===== src/rtl/int_arbiter.sv =====
// Interrupt arbiter: edge/level capture, enable mask, fixed-priority
// single-outstanding grant with IDLE/REQ/SERVICE handshake to the core.
module int_arbiter #(
    parameter int                 NUM_SRC   = 4,
    parameter int                 ID_W      = 2,
    parameter logic [NUM_SRC-1:0] EDGE_MODE = {NUM_SRC{1'b1}},
    parameter logic [NUM_SRC-1:0] MASK_RST  = {NUM_SRC{1'b1}}
) (
    input  logic               clk,
    input  logic               rst,
    input  logic [NUM_SRC-1:0] irq_src,
    input  logic               mask_wr,
    input  logic [NUM_SRC-1:0] mask_data,
    input  logic               irq_ack,
    input  logic               irq_eoi,
    output logic               interrupter,
    output logic [ID_W-1:0]    irq_id,
    output logic [NUM_SRC-1:0] pending,
    output logic               in_service
);

    localparam logic [1:0] S_IDLE    = 2'd0;
    localparam logic [1:0] S_REQ     = 2'd1;
    localparam logic [1:0] S_SERVICE = 2'd2;

    logic [1:0]         state;
    logic [NUM_SRC-1:0] mask;
    logic [NUM_SRC-1:0] armed;
    logic [NUM_SRC-1:0] elig;
    logic [NUM_SRC-1:0] set_edge;
    logic [NUM_SRC-1:0] ack_clr;
    logic [NUM_SRC-1:0] pending_nxt;
    logic [ID_W-1:0]    low_id;
    logic               ack_take;

    assign ack_take = (state == S_REQ) && irq_ack;
    assign elig     = pending & mask;
    // armed = channel sampled low since reset, so a source held high
    // through reset needs a fresh low-to-high transition
    assign set_edge = irq_src & armed;

    always_comb begin
        ack_clr = '0;
        for (int i = 0; i < NUM_SRC; i++) begin
            ack_clr[i] = ack_take && (irq_id == ID_W'(i));
        end
    end

    always_comb begin
        for (int i = 0; i < NUM_SRC; i++) begin
            if (EDGE_MODE[i]) begin
                pending_nxt[i] = set_edge[i] | (pending[i] & ~ack_clr[i]);
            end else begin
                pending_nxt[i] = irq_src[i];
            end
        end
    end

    always_comb begin
        low_id = '0;
        for (int i = NUM_SRC - 1; i >= 0; i--) begin
            if (elig[i]) begin
                low_id = ID_W'(i);
            end
        end
    end

    always_ff @(posedge clk) begin
        if (rst) begin
            state       <= S_IDLE;
            interrupter <= 1'b0;
            irq_id      <= '0;
            in_service  <= 1'b0;
            pending     <= '0;
            mask        <= MASK_RST;
            armed       <= '0;
        end else begin
            pending <= pending_nxt;
            armed   <= ~irq_src;
            if (mask_wr) begin
                mask <= mask_data;
            end
            unique case (1'b1)
                (state == S_IDLE): begin
                    if (|elig) begin
                        irq_id      <= low_id;
                        interrupter <= 1'b1;
                        state       <= S_REQ;
                    end
                end
                (state == S_REQ): begin
                    if (irq_ack) begin
                        interrupter <= 1'b0;
                        in_service  <= 1'b1;
                        state       <= S_SERVICE;
                    end
                end
                (state == S_SERVICE): begin
                    if (irq_eoi) begin
                        in_service <= 1'b0;
                        state      <= S_IDLE;
                    end
                end
                default: begin
                    interrupter <= 1'b0;
                    in_service  <= 1'b0;
                    state       <= S_IDLE;
                end
            endcase
        end
    end

endmodule


===== config.mk =====
export PLATFORM = asap7
export DESIGN_NAME = int_arbiter
export DESIGN_NICKNAME = d
export VERILOG_FILES = /design/src/rtl/int_arbiter.sv
export SDC_FILE = /design/constraint.sdc
export NUM_CORES = 1
export LEC_CHECK = 0
export ABC_AREA = 1
export CORE_UTILIZATION = 30
export CORNER = BC
export CTS_CLUSTER_DIAMETER = 5
export DETAILED_ROUTE_END_ITERATION = 6
export DONT_BUFFER_PORTS = 1
export PLACE_DENSITY = 0.55
export SETUP_SLACK_MARGIN = 15.0
export SLEW_MARGIN = 20
export SYNTH_ARGS = -nofsm -noshare
export SYNTH_HDL_FRONTEND = slang
export SYNTH_SLANG_ARGS = --single-unit

===== constraint.sdc =====
# times in ps, capacitances in fF
create_clock -name clk -period 350 [get_ports clk]
set_clock_uncertainty 5 [all_clocks]
set_input_delay 70 -clock clk [delete_from_list [all_inputs] [get_ports clk]]
set_output_delay 70 -clock clk [all_outputs]
set_load 1 [all_outputs]

==> reports/results.ini <==
[final_layout]
syn2layout_area_growth_pct = 11.3
n_antenna_cell = 0
num-nets-final = 116
final_cell_mix = INVx1, DFFHQNx1, AOI21x1
final_layout_size_suffix_gt1_share_pct = 17.6
nFillCells = 210

[timing]
grt_setup_unrepaired = no
timing.fmax_ghz = 5.55
setup_viol = 0
finalHoldViolCount = 0
slew_violations = 0
final.min_clock_period_ps = 180
slew_headroom_pct = 86.7
min_period_over_period_pct = 51.5
tightest_slew_ps = 42.7
layout_setup_ws_ps = 170
setup_tns_ps = 0

[synth]
syn_area_per_cell_sq_um = 0.126
synth_area_sq_um = 12.7
ys_ff_latch = 18
yosysUniqueCellTypes = 19
yosysWarnings = 1
ys_seq_area_share_pct = 41.2
synth_cells = 101
synth_nets = 114

[routing]
antenna_left = 0
via_count = 729
drt_iter0_drc = 28
first_pass_iters = 2
routed_wl_um = 192
drt-vias-per-instance = 4.93
wl_per_cell_um = 1.30
route.detailed.drc = 0

[critical_path]
worst-endpoint-arrival_ps = 105
endpoint_kind = output port
worst_setup_path_start_kind = flop
crit_chain = INVx1
crit_buf_inv = 1
crit_fanout = 5
cp.depth = 1
crit_path_start = irq_id[1]$_SDFFE_PP0P_
worstReg2RegEnd = pending[2]$_SDFF_PP0_
critPathSlowestCell = DFFHQNx1
cpPeakStageDelay_ps = 53
crit_end = irq_id[1]
reg2reg_from = state[1]$_SDFFE_PP0P_
ff2ff_path_depth = 6
required_ps = 275
rrSetupSlack_ps = 211
crit_type = reg -> out
cp_top_family = flip-flops

[floorplanning]
die_h_um = 8.51
die_area_sq_um = 72.5
initial_core_util_pct = 31.6
ios = 21
num_rows = 23
die_x_um = 8.51
core-area_sq_um = 40.2

[placed_design]
post-place-ws_ps = 208
dp_hpwl_um = 161
routabilityCongestion = 0.469
port_buffers = 0

[grt]
grt_max_degree = 16
grt_pass1_wl_um = 325
grt_remaining_overflow = 0
grt_util_all_layers_pct = 3.74
grt_pass1_vias = 802

[clock_tree]
clk-insertion-delay-late_ps = 33
clkTransAtPathRegs_ps = 23
htreeDepth = 1
cts-resized-gates = 0
cts_tree = done
cts_hold_buf = 0
clock-sinks = 18
numCtsBuffers = 3
clockBufferDepth = 2
cts_root_buf = BUFx2
cts_setup_buffers = 0

[pwr]
peakVddDrop_mv = 2.21
p_leak_nw = 7.59
power_density_nw_per_um2 = 11700

[hold_path]
hp-class = in -> reg

[flow_run]
drv_cap = 0

[run_status]
outcome = finished clean

worst min path at each step:
| stage | end | from | depth (start not counted) |
|---|---|---|---|
| 2_1_floorplan | mask[3]$_SDFFE_PP1P_ | mask[3]$_SDFFE_PP1P_ | 1 |
| 3_3_place_gp | mask[3]$_SDFFE_PP1P_ | mask[3]$_SDFFE_PP1P_ | 1 |
| 3_5_place_dp | mask[3]$_SDFFE_PP1P_ | mask[3]$_SDFFE_PP1P_ | 1 |
| 4_1_cts | interrupter$_SDFFE_PP0P_ | rst | 1 |
| 5_1_grt | armed[3]$_SDFF_PP0_ | irq_src[3] | 1 |
| 6_report | mask[0]$_SDFFE_PP1P_ | mask_wr | 1 |
metrics by stage:
| stage | power, W | utilization [%] | hold slack (ps) | instances | cell area, sq um |
|---|---|---|---|---|---|
| global placement | 0.000127 | 34.4 | 31.9 | 144 | 13.8 |
| floorplan | 0.000127 | - | 30.9 | 101 | 12.7 |
| finish | 0.000166 | 35.2 | 23.6 | 148 | 14.2 |
| detailed placement | 0.000127 | 34.4 | 32.1 | 144 | 13.8 |
| CTS | 0.000168 | 35.2 | 22.1 | 148 | 14.2 |
| global route | 0.000172 | 35.2 | 21.0 | 148 | 14.2 |
metal layers:
| layer | up-vias | GRT usage [%] | wire length, um |
|---|---|---|---|
| M7 | - | 0 | 0 |
| M6 | 0 | 0 | 0 |
| M5 | 0 | 3.06 | 22 |
| M4 | 18 | 1.61 | 14 |
| M3 | 29 | 6.86 | 84 |
| M2 | 368 | 7.09 | 71 |
| M1 | 314 | - | - |
where the power goes:
| part | leakage [nW] | switching (W) | internal, W |
|---|---|---|---|
| sequential | 2.82 | 0.00000618 | 0.0000845 |
| clock | 0.217 | 0.0000244 | 0.0000185 |
| combinational | 4.55 | 0.0000183 | 0.0000143 |
registers in the layout (all words and copies together) (netlist names):
signal / flops
interrupter: 1
pending: 4
mask: 4
state: 2
armed: 4
irq_id: 2
in_service: 1
cells in the mapped netlist:
cell type,count,area [sq um]
AND2x2,1,0.0875
DFFHQNx1,18,5.25
INVx4,2,0.175
OA21x2,3,0.306
OR2x2,1,0.0875
AND2x4,2,0.292
AND3x1,3,0.262
INVx2,1,0.0583
BUFx3,1,0.0875
AOI21x1,12,1.40
NOR2x1,11,0.962
AO21x1,5,0.437
OAI22x1,1,0.146
NAND2x1,7,0.612
NOR2x2,3,0.437
INVx1,18,0.787
BUFx2,2,0.146
OAI21x1,9,1.05
NAND2x2,1,0.146
kinds of logic after synthesis:
kind of cell | count (synthesis) | synth area share [%]
AO/OA/AOI/OAI | 30 | 26.2
AND/OR/NAND/NOR | 29 | 22.7
buffers and inverters | 24 | 9.85
flip-flops | 18 | 41.2
area by class of cell:
class / count / area [sq um] / area share [%]
Inverter: 21 / 1.02 / 7.20
Sequential cell: 18 / 5.25 / 37.0
Tap cell: 46 / 1.34 / 9.46
Clock buffer: 4 / 0.335 / 2.37
Multi-Input combinational cell: 59 / 6.23 / 43.9
worst reg2reg max path, stage by stage (launching register included):
cell	delay (ps)
DFFHQNx1	55
INVx4	12
NOR2x2	12
NAND2x2	15
INVx4	8
AO21x1	18
AOI21x1	9
No activity file was read; power rests on OpenSTA's default activity.
